$ cat src/rtl/time_pkg.sv
// Shared types and constants for the BCD time-of-day to seconds-of-day packer.
package time_pkg;

    typedef enum logic [1:0] {
        ST_IDLE,
        ST_CHECK,
        ST_ACC
    } state_e;

    // Six BCD digits of HH:MM:SS, most significant digit first.
    typedef struct packed {
        logic [3:0] h1;
        logic [3:0] h2;
        logic [3:0] m1;
        logic [3:0] m2;
        logic [3:0] s1;
        logic [3:0] s2;
    } bcd_time_t;

    localparam int SEC_PER_DAY = 86400;
    localparam int RADIX_TEN   = 10;
    localparam int RADIX_SIX   = 6;
    localparam int NUM_STEPS   = 5;

endpackage

$ cat src/rtl/time_pack_check.sv
// Combinational HH:MM:SS BCD validator; shared with the manual-set input path.
module bcd_time_check
    import time_pkg::*;
#(
    parameter int HOUR_LIMIT = 24
) (
    input  logic [3:0] h1,
    input  logic [3:0] h2,
    input  logic [3:0] m1,
    input  logic [3:0] m2,
    input  logic [3:0] s1,
    input  logic [3:0] s2,
    output logic       valid
);

    logic [7:0] hours;
    logic       digits_ok;

    // Hours value 10*h1 + h2 via shift-add; 8 bits covers any nibble pair.
    assign hours = ({4'b0, h1} << 3) + ({4'b0, h1} << 1) + {4'b0, h2};

    assign digits_ok = (h1 <= 4'd9) && (h2 <= 4'd9) &&
                       (m1 <= 4'd5) && (m2 <= 4'd9) &&
                       (s1 <= 4'd5) && (s2 <= 4'd9);

    assign valid = digits_ok && (int'(hours) < HOUR_LIMIT);

endmodule

$ cat src/rtl/time_pack.sv
// Converts captured HH:MM:SS BCD digits to a seconds-of-day count by
// mixed-radix Horner accumulation, one digit per cycle, shift-add only.
module time_pack
    import time_pkg::*;
#(
    parameter int SEC_W      = 17,
    parameter int HOUR_LIMIT = 24
) (
    input  logic             clk,
    input  logic             rst,
    input  logic             start,
    input  logic [3:0]       h1,
    input  logic [3:0]       h2,
    input  logic [3:0]       m1,
    input  logic [3:0]       m2,
    input  logic [3:0]       s1,
    input  logic [3:0]       s2,
    output logic             busy,
    output logic             done,
    output logic             err,
    output logic [SEC_W-1:0] seconds
);

    if ((2 ** SEC_W) < SEC_PER_DAY) begin : g_width_check
        $error("SEC_W too narrow for a full day of seconds");
    end

    state_e           state_q, state_d;
    bcd_time_t        dig_q;
    logic             cap_en;
    logic [SEC_W-1:0] acc_q, acc_d;
    logic [SEC_W-1:0] sec_q, sec_d;
    logic [2:0]       step_q, step_d;
    logic             done_q, done_d;
    logic             err_q, err_d;
    logic             valid;
    logic [3:0]       radix;
    logic [3:0]       digit;
    logic [SEC_W-1:0] scaled;
    logic [SEC_W-1:0] acc_next;

    bcd_time_check #(
        .HOUR_LIMIT(HOUR_LIMIT)
    ) u_check (
        .h1   (dig_q.h1),
        .h2   (dig_q.h2),
        .m1   (dig_q.m1),
        .m2   (dig_q.m2),
        .s1   (dig_q.s1),
        .s2   (dig_q.s2),
        .valid(valid)
    );

    // Horner step: step_q selects the radix and the digit folded in this cycle.
    always_comb begin
        // NOTE: every always_comb output gets a default first so no path leaves it unassigned (no latch).
        radix = 4'(RADIX_TEN);
        digit = 4'd0;
        case (step_q)
            3'd1: begin radix = 4'(RADIX_TEN); digit = dig_q.h2; end
            3'd2: begin radix = 4'(RADIX_SIX); digit = dig_q.m1; end
            3'd3: begin radix = 4'(RADIX_TEN); digit = dig_q.m2; end
            3'd4: begin radix = 4'(RADIX_SIX); digit = dig_q.s1; end
            3'd5: begin radix = 4'(RADIX_TEN); digit = dig_q.s2; end
            default: ;
        endcase
        scaled = (radix == 4'(RADIX_SIX)) ? (acc_q << 2) + (acc_q << 1)
                                          : (acc_q << 3) + (acc_q << 1);
        acc_next = scaled + SEC_W'(digit);
    end

    always_comb begin
        state_d = state_q;
        acc_d   = acc_q;
        step_d  = step_q;
        sec_d   = sec_q;
        err_d   = err_q;
        done_d  = 1'b0;
        cap_en  = 1'b0;
        case (state_q)
            ST_IDLE: begin
                if (start) begin
                    cap_en  = 1'b1;
                    state_d = ST_CHECK;
                end
            end
            ST_CHECK: begin
                if (!valid) begin
                    done_d  = 1'b1;
                    err_d   = 1'b1;
                    state_d = ST_IDLE;
                end else begin
                    acc_d   = SEC_W'(dig_q.h1);
                    step_d  = 3'd1;
                    state_d = ST_ACC;
                end
            end
            ST_ACC: begin
                if (step_q == 3'(NUM_STEPS)) begin
                    sec_d   = acc_next;
                    done_d  = 1'b1;
                    err_d   = 1'b0;
                    step_d  = 3'd0;
                    state_d = ST_IDLE;
                end else begin
                    acc_d  = acc_next;
                    step_d = step_q + 3'd1;
                end
            end
            default: state_d = ST_IDLE;
        endcase
    end

    always_ff @(posedge clk) begin
        // NOTE: sequential state uses non-blocking assignments so all registers update from pre-edge values.
        if (rst) begin
            state_q <= ST_IDLE;
            acc_q   <= '0;
            step_q  <= 3'd0;
            sec_q   <= '0;
            done_q  <= 1'b0;
            err_q   <= 1'b0;
        end else begin
            state_q <= state_d;
            acc_q   <= acc_d;
            step_q  <= step_d;
            sec_q   <= sec_d;
            done_q  <= done_d;
            err_q   <= err_d;
        end
    end

    // NOTE: digit capture registers are deliberately unreset; they are always loaded before being read.
    always_ff @(posedge clk) begin
        if (cap_en) begin
            dig_q <= '{h1: h1, h2: h2, m1: m1, m2: m2, s1: s1, s2: s2};
        end
    end

    assign busy    = (state_q != ST_IDLE);
    assign done    = done_q;
    assign err     = err_q;
    assign seconds = sec_q;

endmodule

$ cat config.mk
export PLATFORM = ihp-sg13g2
export DESIGN_NAME = time_pack
export DESIGN_NICKNAME = d
export VERILOG_FILES = /design/src/rtl/time_pkg.sv /design/src/rtl/time_pack_check.sv /design/src/rtl/time_pack.sv
export SDC_FILE = /design/constraint.sdc
export NUM_CORES = 1
export LEC_CHECK = 0
export BUFFER_PORTS_ARGS = -buffer_cell sg13g2_buf_1
export CAP_MARGIN = 20
export CORE_MARGIN = 30
export CORE_UTILIZATION = 42
export DETAILED_ROUTE_END_ITERATION = 8
export PLACE_DENSITY = 0.66
export SYNTH_ARGS = -nofsm -noshare
export SYNTH_HDL_FRONTEND = slang
export SYNTH_SLANG_ARGS = --single-unit
$ cat constraint.sdc
create_clock -name clk -period 5 [get_ports clk]
set_clock_uncertainty 0.2 [all_clocks]
set_input_delay 0.75 -clock clk [delete_from_list [all_inputs] [get_ports clk]]
set_output_delay 0.75 -clock clk [all_outputs]
set_load 0.01 [all_outputs]
Word-level counts from Yosys, hierarchy flattened:

Cells that the tools add are included.
W data, S select, Z words.

* add/subtract/negate cells: 6
* order comparisons: 7
* eq/ne operators: 13
* multiplexer cells: 21
* reduce and logical (&&, ||, !) cells: 15

Operator list (count)
* $add A17 B17 Y17: 2
* $mux W16: 2
* $pmux W16 S2: 1
* $pmux W4 S5: 1
* $add A17 B4 Y17: 1
* $mux W17: 1
* $le A4 B4 Y1 const B: 4
* $ne A2 B2 Y1 const B: 5
* $add A7 B5 Y8: 1
* $add A8 B4 Y8: 1
* $le A4 B3 Y1 const B: 2
* $lt A8 B5 Y1 const B: 1
* $eq A3 B2 Y1 const B: 2
* $eq A3 B3 Y1 const B: 2
* $logic_and A1 B1 Y1: 6
* $mux W1: 6
* $mux W2: 3
* $mux W3: 2
* $pmux W2 S3: 1
* $pmux W3 S2: 1
* $reduce_and A2 Y1: 3
* $reduce_and A3 Y1: 2
* $eq A4 B3 Y1 const B: 1
* $mux W4: 1
* 8 further kinds: 10

* flip-flop bits (word level): 64
* input port bits: 27
* word-level logic and storage cells: 74

Logic depth before layout (Yosys ltp):

Gate-level depths: netlist (run 1).

* word-level depth: 9
* depth in mapped cells: 15
* mapped depth without buffers: 10

Hierarchy:

A second synthesis (run 1) with hierarchy kept.

* cells, all modules: 712
* area total of the unflattened synthesis: 9940.3 µm²

Modules (own cells, without submodules)
* time_pack: instances 1, cells an instance 688, area an instance 9708.1 µm²
* bcd_time_check: instances 1, cells an instance 24, area an instance 232.2 µm²

Least setup slack after synthesis (run 1):

No wires, ideal clock.

* path type: register to register
* from: register step_q[2]
* to: register sec_q[16] (netlist: seconds[16])
* library setup time: 121 ps
* arrival: 1843 ps
* data required time: 4679 ps
* slack: 2836 ps
* stages on the path, launching flop included: 13
* cells stage by stage: dfrbpq_1 -> buf_16 -> xor2_1 -> nand3_1 -> and4_1 -> or4_1 -> xnor2_1 -> nor3_2 -> nand3_1 -> buf_4 -> nor4_2 -> mux2_1 -> nor2_1

* word-level cells in the longest chain between the ends: 6
* elaborated cells between the ends (all ways): 12
* classes of those cells: 1 x add/sub; 6 x eq/ne; 3 x mux; 2 x reduce/logical

RTL lines
* from (decl): line time_pack.sv:33 `logic [2:0] step_q, step_d;`
* from (signal assigned): line time_pack.sv:126 `step_q <= step_d;`
* $eq A3 B3 Y1 or $eq A3 B2 Y1 (tied branches): line time_pack.sv:59 `case (step_q)`
* $reduce_or A2 Y1 (no line)
* $mux W4: line time_pack.sv:59
* $eq A4 B3 Y1: line time_pack.sv:67 `scaled = (radix == 4'(RADIX_SIX)) ? (acc_q << 2) + (acc_q << 1)`
* $mux W17: line time_pack.sv:67
* $add A17 B4 Y17: line time_pack.sv:69 `acc_next = scaled + SEC_W'(digit);`
* to (signal assigned): line time_pack.sv:120 `sec_q <= '0;`
* to (signal assigned): line time_pack.sv:127 `sec_q <= sec_d;`
* to (decl): line time_pack.sv:32 `logic [SEC_W-1:0] sec_q, sec_d;`

Parallel ways exist; a longest one is shown, timed or not.
A chain may end at the register's enable or synchronous reset.

Worst setup path in the final report (run 1):

* from: register acc_q[1]
* to: register sec_q[16] (netlist: seconds[16])

* word-level cells in the longest chain between the ends: 3
* elaborated cells between the ends (all ways): 4
* classes of those cells: 3 x add/sub; 1 x mux

RTL lines
* from (decl): line time_pack.sv:31 `logic [SEC_W-1:0] acc_q, acc_d;`
* from (signal assigned): line time_pack.sv:118 `acc_q <= '0;`
* from (signal assigned): line time_pack.sv:125 `acc_q <= acc_d;`
* $add A17 B17 Y17, on equally long branches: line time_pack.sv:68, time_pack.sv:67
* $mux W17 (*): line time_pack.sv:67
* $add A17 B4 Y17 (*): line time_pack.sv:69

Every way passes the cells marked *; elsewhere a longest branch is shown, timed or not.

==> key figures, run 1 <==
Synth
  – Syn. warnings: 1
  – Sequential cell area fraction in the yosys report: 35.1%
  – Netlist cell types: 36
  – Cell Area, Synth: 8920 um2
  – #FFs+latches synth: 64
  – Syn_area_per_cell: 14.0 um2
  – Post-synthesis cell count: 637

Final layout
  – Share of cells above drive strength 1: 3.15%
  – Diode count: 0
  – Layout Nets: 792
  – Area delta synth->final: 16.1%
  – Commonest non-fill, non-tap cells in the layout: buf_1 (106), dfrbpq_1 (64), tiehi (64)
  – Fin util: 49.6%
  – Commonest non-fill, non-tap cell in the layout: buf_1
  – Fillcell total: 1254

Critical path
  – Delay-heaviest family, CP: simple AND/OR/NAND/NOR gates
  – Worst r2r path cells: 12
  – CP max FO: 8
  – CP Capture Type: flop
  – R2r startpoint: acc_q[1]
  – Crit path DAT: 2.81 ns
  – Max stage delay cell, worst path: nand3_1
  – Buf+Inv Stages, Crit Path: 3
  – Worst reg2reg setup slack: 2.16 ns
  – CP peak stage delay: 0.37 ns
  – Worst path depth: 12
  – Worst Setup EP: seconds[16]
  – CP startpoint kind: flop
  – Crit Path Category: reg2reg
  – Crit Reg-Reg Endpoint: seconds[16]
  – Crit path from: acc_q[1]
  – Worst EP required: 4.97 ns
  – Critical Path, Cell by Cell: buf_1 > buf_1 > inv_1 > o21ai_1 > and3_1 > a221oi_1 > o21ai_1 > xnor2_1 > nand3_1 > nor4_2 > mux2_1 > nor2_1

Die
  – Chip width: 206 um
  – Area of the core: 20900 um2
  – Die Y: 206 um
  – Placement row count: 38
  – Starting Density: 42.7%
  – IO Count: 47
  – Tap cells: 0
  – Die ar.: 42300 um2

Timing
  – Hold Fails Final Rpt: 0
  – Final worst-path setup slack: 2.16 ns
  – Relative slew slack: 81.7%
  – Max Clk Rate: 352 MHz
  – RSZ-0062 raised after global routing: no
  – Worst-Margin Slew: 0.458 ns
  – Final setup viols: 0
  – Slew Limit Fails: 0
  – Max-fanout violation count: 1
  – Tmin final: 2.84 ns
  – Final TNS setup: 0 ns
  – WHS: 0.0949 ns
  – Period utilization: 56.8%

Power
  – PwrDens: 139 nW/um2
  – Leak: 0.704 uW
  – Tot Pwr: 1440 uW
  – Max IR drop VDD: 0.00232 V

Clock network
  – # Post-CTS Setup Buffers: 0
  – Clock buffer depth: 2
  – Worst-path clk slew: 0.03 ns
  – CTS tree: built
  – # clock sinks: 64
  – CTS Buf Count: 17
  – H-tree Lvls: 4
  – CTS root buf: buf_8
  – PostCTS Resize Cnt: 0
  – Hold_buf cts: 0
  – Clk Latency, worst-skew pair: 0.29 ns

Outcome
  – Failing checks: fanout limit
  – Status: complete, but fails checks

Route
  – First-pass DRT Iterations: 5
  – Post-DRT Antenna Nets: 0
  – Post-Route WL: 18900 um
  – DRT iter0 DRCs: 326
  – Via/cell ratio: 6.43
  – Residual DRC: 0
  – WL/cell: 24.8 um
  – Via count: 4909

GRT
  – GR Layer Usage Metal4: 0%
  – Total global-route track usage: 6.13%
  – GR peak layer: Metal2
  – Metal2 usage: 14.7%
  – First-pass GRT wire length: 30600 um
  – Metal3 Use GR: 10.3%
  – Antenna violations before repair: 0
  – GR Overflow Total: 0
  – Largest net degree at the start of global routing: 17
  – Vias in the first global route: 4964

Worst hold path
  – Hold Crit Depth: 2
  – Worst min-delay path category: reg2reg

Placed design
  – DP Worst Slack: 2.24 ns
  – Placer Congestion: 0.536
  – IO Port Bufs: 46
  – Post-DP HPWL: 15300 um

Flow run
  – Maxcap violations: 0
==> synth_stat cells <==
master / number / area, um2
a221oi_1: 22 / 319
nand2b_1: 14 / 127
nor3_1: 18 / 163
nand2_1: 52 / 377
a22oi_1: 15 / 163
nand2_2: 1 / 10.9
xor2_1: 6 / 87.1
nand3_1: 29 / 263
buf_4: 4 / 58.1
nor2b_1: 9 / 81.6
nor4_2: 2 / 43.5
dfrbpq_1: 64 / 3140
buf_16: 1 / 45.4
buf_1: 41 / 298
a21o_1: 22 / 279
nor2b_2: 1 / 12.7
inv_2: 1 / 7.26
tiehi: 1 / 7.26
nand4_1: 18 / 196
mux2_1: 33 / 599
nor3_2: 2 / 32.7
nor4_1: 6 / 65.3
buf_2: 13 / 118
o21ai_1: 57 / 517
nand3b_1: 8 / 102
or4_1: 4 / 58.1
and4_1: 4 / 58.1
a21oi_1: 48 / 435
and2_1: 18 / 163
buf_8: 1 / 23.6
xnor2_1: 20 / 290
and3_1: 7 / 88.9
or2_1: 12 / 109
or3_1: 5 / 63.5
inv_1: 23 / 125
nor2_1: 55 / 399
==> state kept, by name, indices dropped and copies added (netlist names) <==
register  flops
dig_q        24
done          1
acc_q        16
step_q        3
state_q       2
seconds      17
err           1
==> per-stage QoR <==
stage          std cells  area, um2
2_1_floorplan        700       9380
3_3_place_gp         746       9610
3_5_place_dp         746       9610
4_1_cts              763      10400
5_1_grt              763      10400
6_report             763      10400
==> tightest hold or removal path: cells and delay by family, from the launching register on <==
family             cells  cell delay (ns)
and+or+nand+nor        1             0.04
DFF                    1             0.18
AOI/OAI and AO/OA      1             0.04
==> area by class of cell <==
type                            instances  area [um2]  share of cell area, %
Multi-Input combinational cell        488        5110                   49.3
Sequential cell                        64        3140                   30.3
Timing Repair Buffer                  106         769                   7.43
Clock buffer                           17         749                   7.24
Tie cell                               64         464                   4.48
Inverter                               24         132                   1.28
==> layer usage <==
layer | vias up | wire [um] | part of all wire (%)
Metal5 | - | 32 | 0.17
Metal4 | 2 | 759 | 4.0
Metal3 | 163 | 9030 | 48
Metal2 | 2248 | 9110 | 48
Metal1 | 2496 | - | -
==> report_power, final <==
part	internal, uW	switching [uW]
clock network	477	177
registers	724	14.4
logic	25.5	23.1
==> kinds of logic (layout without fill, tap and decap cells) <==
kind of cell | after synthesis | count (layout) | share of synthesized area [%]
simple gates | 265 | 265 | 27.1
compound gates | 164 | 164 | 19.2
buf+inv | 84 | 147 | 7.56
flops | 64 | 64 | 35.1
mux | 33 | 33 | 6.71
xor+xnor | 26 | 26 | 4.23
other cells | 1 | 64 | 0.0813
==> worst min-delay path by stage <==
| stage | endpoint | slack [ns] | start |
|---|---|---|---|
| after CTS | seconds[13] | 0.1 | seconds[13] |
| after detailed placement | seconds[15] | 0.08 | seconds[15] |
| after floorplan | acc_q[15] | 0.08 | acc_q[15] |
| after global placement | seconds[13] | 0.08 | seconds[13] |
| after global routing | seconds[13] | 0.11 | seconds[13] |
| final | seconds[13] | 0.09 | seconds[13] |
Power figures use the tool's default switching activity.
==> inputs of run 2 (changes only) <==
--- a/config.mk
+++ b/config.mk
@@ -10,7 +10,7 @@
 export CORE_MARGIN = 30
 export CORE_UTILIZATION = 42
 export DETAILED_ROUTE_END_ITERATION = 8
-export PLACE_DENSITY = 0.66
+export PLACE_DENSITY = 0.68
 export SYNTH_ARGS = -nofsm -noshare
 export SYNTH_HDL_FRONTEND = slang
 export SYNTH_SLANG_ARGS = --single-unit
==> constraint.sdc (replaced) <==
create_clock -name clk -period 2.6 [get_ports clk]
set_clock_uncertainty 0.2 [all_clocks]
set_input_delay 0.39 -clock clk [delete_from_list [all_inputs] [get_ports clk]]
set_output_delay 0.39 -clock clk [all_outputs]
set_load 0.01 [all_outputs]
==> run 2 against run 1 <==
Compared with the run above:
- the flow still finishes with violations (fanout limit)
- sequential power rose by 92%
- wire length rose by 5.4%
- sequential cell count did not move
- clock-buffer cell count did not move
- via count rose by 4.1%
- cell area rose by 1.8%
- non-clock buffer count rose by 24
- clock power rose by 92%
- largest power group unchanged
- sequential share of layout area fell by 0.54 points
- first-iteration DRC count fell by 1.2%
==> key figures, run 2 (synthesis results as in run 1) <==
Outcome
  – Status: complete, but fails checks
  – Failing checks: fanout limit

Power
  – Comb pwr share: 3.4% (about the same)
  – Sequential Power Share: 51.2% (about the same)
  – PwrDens: 263 nW/um2 (+89%)
  – Switching power: 411 uW (+92%)
  – Clock group share of total power: 45.4% (about the same)
  – Internal: 2360 uW (+92%)
  – Sw Ratio: 14.8% (-0.027 points)
  – Max IR drop VDD: 0.00412 V (+78%)
  – Leak: 0.697 uW (-1.0%)

Timing
  – Hold Fails Final Rpt: 0 (unchanged)
  – Final worst-path setup slack: 0.121 ns (-2.04 ns)
  – Relative slew slack: 87.5% (+5.7 points)
  – Final setup viols: 0 (unchanged)
  – Tmin final: 2.48 ns (-0.363 ns)
  – Period utilization: 95.3% (+39 points)
  – Final TNS setup: 0 ns (unchanged)
  – RSZ-0062 raised after global routing: no
  – Worst-Margin Slew: 0.314 ns (-0.144 ns)
  – Max-fanout violation count: 1 (unchanged)
  – Max Clk Rate: 403 MHz (+15%)
  – Slew Limit Fails: 0 (unchanged)

Die
  – Chip width: 206 um (unchanged)
  – IO Count: 47 (unchanged)
  – Tap cells: 0 (unchanged)
  – Placement row count: 38 (unchanged)
  – Die ar.: 42300 um2 (unchanged)
  – Area of the core: 20900 um2 (unchanged)
  – Starting Density: 42.7% (unchanged)
  – Die Y: 206 um (unchanged)

Route
  – Post-Route WL: 20000 um (+5.4%)
  – Residual DRC: 0 (unchanged)
  – DRT iter0 DRCs: 322 (-1.2%)
  – WL/cell: 25.4 um (+2.2%)
  – Via/cell ratio: 6.49 (+0.88%)
  – First-pass DRT Iterations: 4 (-1)
  – Via count: 5108 (+4.1%)
  – Post-DRT Antenna Nets: 0 (unchanged)

Placed design
  – Post-DP HPWL: 16300 um (+6.6%)
  – DP Worst Slack: 0.155 ns (-2.08 ns)
  – IO Port Bufs: 46 (unchanged)
  – Placer Congestion: 0.535 (about the same)

Final layout
  – Commonest non-fill, non-tap cell in the layout: buf_1
  – Layout Nets: 816 (+3.0%)
  – Share of cells above drive strength 1: 4.07% (+0.92 points)
  – Commonest non-fill, non-tap cells in the layout: buf_1 (122), dfrbpq_1 (64), tiehi (64)
  – Max FFs per register: 24 (unchanged)
  – Reg with most FFs: dig_q
  – Seq. cell area: 3140 um2 (unchanged)
  – Diode count: 0 (unchanged)
  – Footprint of the multi-input gates: 5110 um2 (unchanged)
  – Fillcell total: 1234 (-1.6%)
  – Area delta synth->final: 18.2%

Clock network
  – Hold_buf cts: 0 (unchanged)
  – Clk Latency, worst-skew pair: 0.29 ns (about the same)
  – CTS Buf Count: 17 (unchanged)
  – PostCTS Resize Cnt: 0 (unchanged)
  – # clock sinks: 64 (unchanged)
  – H-tree Lvls: 4 (unchanged)
  – CTS root buf: buf_8
  – Clock buffer depth: 2 (unchanged)
  – Worst-path clk slew: 0.03 ns (about the same)
  – CTS tree: built

Critical path
  – CP max FO: 8 (unchanged)
  – CP startpoint kind: flop
  – Critical Path, Cell by Cell: xor2_1 > buf_1 > nand2_2 > buf_1 > nand4_1 > nand4_1 > xnor2_1 > or4_1 > nor4_2 > mux2_1 > nor2_1
  – CP Capture Type: flop
  – Crit Path Category: reg2reg
  – Max stage delay cell, worst path: or4_1
  – Crit path DAT: 2.45 ns (-0.36 ns)
  – CP peak stage delay: 0.30 ns (-0.07 ns)
  – Worst EP required: 2.57 ns (-2.40 ns)

GRT
  – GR Overflow Total: 0 (unchanged)
  – First-pass GRT wire length: 32000 um (+4.6%)
  – Vias in the first global route: 5043 (+1.6%)
  – Total global-route track usage: 6.43% (+0.30 points)
  – Largest net degree at the start of global routing: 17 (unchanged)
  – Antenna violations before repair: 0 (unchanged)

Flow run
  – Maxcap violations: 0 (unchanged)

Worst hold path
  – Worst min-delay path category: in2reg
[run 2: changes by cell type in the layout (fill, tap and decap cells not counted), sizes merged]
| cell | before | now |
|---|---|---|
| buf | 123 | 147 |
[run 2: power by group through the flow]
stage	clock network, uW	registers (uW)	logic (uW)
final	1260	1420	94.9
after CTS	1270	1420	93.8
after global placement	0	1430	90.6
after detailed placement	0	1430	92.9
after global routing	1310	1420	106
after floorplan	0	1420	70.5
[run 2: routing by layer]
metal   wire (um)  GRT usage (%)  up-vias
Metal1          -              -     2545
Metal2       9680           16.1     2325
Metal3       9000           10.1      232
Metal4       1250          0.125        6
Metal5         30              0        -
[run 2: critical path: cells and delay by family (launching register included)]
kind / cells / cell delay, ns
flip-flops: 1 / 0.25
multiplexers: 1 / 0.21
AND/OR/NAND/NOR: 6 / 0.90
XOR/XNOR: 2 / 0.42
buffers and inverters: 2 / 0.38
[run 2: layout make-up]
| class | instances | area share (%) |
|---|---|---|
| inverter | 24 | 1.26 |
| timing repair buffer | 130 | 9.08 |
| multi-input combinational | 488 | 48.4 |
| tie | 64 | 4.40 |
| sequential | 64 | 29.7 |
| clock buffer | 17 | 7.11 |
[run 2: timing repair]
| item | 4_1_cts | 5_1_grt |
|---|---|---|
| endpoints found under the hold margin | 0 | 0 |
| endpoints found under the setup margin | 0 | 8 |
| setup buffers | 0 | 4 |
[run 2: path summary, 6_finish.rpt]
check | startpoint | to | slack [ns] | depth (start not counted)
worst max-delay path | step_q[1] | seconds[16] | 0.12 | 11
worst min-delay path | s2[3] | dig_q[3] | 0.08 | 2
worst max register to register | step_q[1] | seconds[16] | 0.12 | 11
worst min register to register | seconds[12] | seconds[12] | 0.10 | 2
[run 2: through the flow]
step	power, uW	util [%]	cells	instance area [um2]	hold slack [ns]
2_1_floorplan	1490	-	700	9380	0.0787
3_3_place_gp	1520	46.7	766	9760	0.0859
3_5_place_dp	1520	46.7	766	9760	0.0891
4_1_cts	2790	50.3	783	10500	0.0676
5_1_grt	2840	50.5	787	10500	0.0695
6_report	2770	50.5	787	10500	0.0838
==> inputs of run 3 (changes only) <==
--- a/config.mk
+++ b/config.mk
@@ -7,10 +7,12 @@
 export LEC_CHECK = 0
 export BUFFER_PORTS_ARGS = -buffer_cell sg13g2_buf_1
 export CAP_MARGIN = 20
+export CELL_PAD_IN_SITES_DETAIL_PLACEMENT = 0
+export CELL_PAD_IN_SITES_GLOBAL_PLACEMENT = 2
 export CORE_MARGIN = 30
-export CORE_UTILIZATION = 42
+export CORE_UTILIZATION = 35
 export DETAILED_ROUTE_END_ITERATION = 8
-export PLACE_DENSITY = 0.68
+export PLACE_DENSITY = 0.84
 export SYNTH_ARGS = -nofsm -noshare
 export SYNTH_HDL_FRONTEND = slang
 export SYNTH_SLANG_ARGS = --single-unit
==> run 3 against run 2 <==
Compared with the run above:
- the run still ends with fanout limit unresolved
- wire length rose by 2.5%
- critical path depth increased by 2
- highest routed layer unchanged
- non-clock buffer count fell by 8
- sequential cell count did not move
- clock-buffer cell count unchanged
- fmax grew 0.71%
- first-iteration DRC count shrank 9.9%
- combinational power shrank 1%
- largest power group unchanged
==> key figures, run 3 (synthesis results as in run 1) <==
Critical path
  – CP max FO: 7 (-1)
  – Worst EP required: 2.57 ns (about the same)
  – CP Capture Type: flop
  – Critical Path, Cell by Cell: buf_1 > buf_1 > nand3b_1 > and4_1 > o21ai_1 > xnor2_1 > nand3_1 > nor3_2 > nand3_1 > buf_1 > nor4_2 > mux2_1 > nor2_1
  – Worst reg2reg setup slack: 0.14 ns (+0.02 ns)
  – Crit Path Category: reg2reg
  – Buf+Inv Stages, Crit Path: 3 (+1)
  – CP peak stage delay: 0.22 ns (-0.08 ns)
  – Delay-heaviest family, CP: simple AND/OR/NAND/NOR gates
  – Crit path DAT: 2.43 ns (-0.02 ns)
  – Max stage delay cell, worst path: dfrbpq_1
  – CP startpoint kind: flop
  – Most used cell, CP: buf_1

Outcome
  – Status: complete, but fails checks
  – Failing checks: fanout limit

Final layout
  – Max FFs per register: 24 (unchanged)
  – Area delta synth->final: 17.6%
  – Commonest non-fill, non-tap cell in the layout: buf_1
  – Diode count: 0 (unchanged)
  – Cell Count, Final, Fillers Out: 779 (-1.0%)
  – Share of cells above drive strength 1: 4.24% (+0.17 points)
  – Fillcell total: 1629 (+32%)
  – Reg with most FFs: dig_q
  – Commonest non-fill, non-tap cells in the layout: buf_1 (113), dfrbpq_1 (64), tiehi (64)
  – Layout Nets: 808 (-0.98%)
  – Seq. cell area: 3140 um2 (unchanged)
  – Footprint of the multi-input gates: 5110 um2 (unchanged)

Power
  – Switching power: 417 uW (+1.4%)
  – Internal: 2360 uW (about the same)
  – Max IR drop VDD: 0.00310 V (-25%)
  – Sequential Power Share: 51.1% (about the same)
  – Leak: 0.966 uW (+39%)
  – Sw Ratio: 15.0% (+0.17 points)
  – Comb pwr share: 3.4% (about the same)
  – PwrDens: 265 nW/um2 (+0.68%)
  – Clock group share of total power: 45.5% (about the same)

Timing
  – Period utilization: 94.7% (-0.67 points)
  – Hold Fails Final Rpt: 0 (unchanged)
  – Max Clk Rate: 406 MHz (+0.71%)
  – Slew Limit Fails: 0 (unchanged)
  – Tmin final: 2.46 ns (-0.0175 ns)
  – Final setup viols: 0 (unchanged)
  – Worst-Margin Slew: 0.295 ns (-0.0195 ns)
  – Final TNS setup: 0 ns (unchanged)
  – Max-fanout violation count: 1 (unchanged)
  – Relative slew slack: 88.2% (+0.78 points)

Clock network
  – Clock buffer depth: 2 (unchanged)
  – # clock sinks: 64 (unchanged)
  – CTS tree: built
  – Clk Latency, worst-skew pair: 0.29 ns (about the same)
  – CTS root buf: buf_8
  – Worst-path clk slew: 0.03 ns (about the same)
  – H-tree Lvls: 4 (unchanged)
  – Hold_buf cts: 0 (unchanged)
  – CTS Buf Count: 17 (unchanged)

Route
  – Via count: 4951 (-3.1%)
  – DRT iter0 DRCs: 290 (-9.9%)
  – DR WL Metal3: 9710 um (+7.9%)
  – Metal4 wire length: 832 um (-33%)
  – DRT Metal2 WL: 9870 um (+1.9%)
  – Via/cell ratio: 6.36 (-2.1%)
  – Post-Route WL: 20500 um (+2.5%)
  – Post-DRT Antenna Nets: 0 (unchanged)
  – First-pass DRT Iterations: 4 (unchanged)
  – Residual DRC: 0 (unchanged)
  – WL/cell: 26.3 um (+3.5%)

GRT
  – Vias in the first global route: 5078 (+0.69%)
  – Antenna violations before repair: 0 (unchanged)
  – GR Overflow Total: 0 (unchanged)
  – First-pass GRT wire length: 32200 um (+0.45%)
  – Total global-route track usage: 5.68% (-0.75 points)
  – Largest net degree at the start of global routing: 17 (unchanged)

Die
  – Area of the core: 25300 um2 (+21%)
  – Starting Density: 35.3% (-7.4 points)
  – Placement row count: 42 (+11%)
  – Die Y: 220 um (+6.8%)
  – Die ar.: 48300 um2 (+14%)
  – Tap cells: 0 (unchanged)
  – IO Count: 47 (unchanged)
  – Chip width: 220 um (+6.8%)

Placed design
  – Cells after DPL: 757 (-1.2%)
  – IO Port Bufs: 46 (unchanged)
  – Post-DP HPWL: 16700 um (+2.7%)
  – Placer Congestion: 0.539 (+0.67%)

Worst hold path
  – Worst min-delay path category: in2reg

Flow run
  – Maxcap violations: 0 (unchanged)
## run 3: path summary, 6_finish.rpt
check | startpoint | to | depth (start not counted)
worst max-delay path | acc_q[2] | seconds[16] | 13
worst min-delay path | rst | seconds[7] | 2
worst max register to register | acc_q[2] | seconds[16] | 13
worst min register to register | seconds[13] | seconds[13] | 2
## run 3: area by class of cell
| class | count | area share [%] |
|---|---|---|
| Clock buffer | 17 | 7.14 |
| Inverter | 24 | 1.26 |
| Multi-Input combinational cell | 488 | 48.7 |
| Sequential cell | 64 | 29.9 |
| Tie cell | 64 | 4.43 |
| Timing Repair Buffer | 122 | 8.64 |
## run 3: through the flow
stage / total power (uW) / instance area [um2] / util, % / hold WS [ns] / setup WS (ns)
finish: 2780 / 10500 / 41.5 / 0.0701 / 0.139
floorplan: 1490 / 9380 / - / 0.0787 / 0.436
CTS: 2790 / 10500 / 41.3 / 0.0590 / 0.119
global placement: 1520 / 9710 / 38.4 / 0.0811 / 0.139
global route: 2850 / 10500 / 41.5 / 0.0594 / -0.0180
detailed placement: 1520 / 9710 / 38.4 / 0.0897 / 0.138
## run 3: power groups by stage
stage	Combinational [uW]	Sequential (uW)	Clock, uW
6_report	93.9	1420	1270
5_1_grt	107	1420	1320
4_1_cts	93.2	1420	1280
3_5_place_dp	92.7	1430	0
3_3_place_gp	90.5	1430	0
2_1_floorplan	70.5	1420	0
## run 3: timing repair
item	in CTS	in global routing
gates resized for setup	0	1
setup buffers	0	5
setup endpoints to repair	0	5
## run 3: layer usage
layer   part of all wire (%)  vias up  global-route usage [%]
Metal4                   4.1        2                   0.208
Metal5                  0.19        -                       0
Metal1                     -     2534                       -
Metal3                    47      163                    9.62
Metal2                    48     2252                    13.2
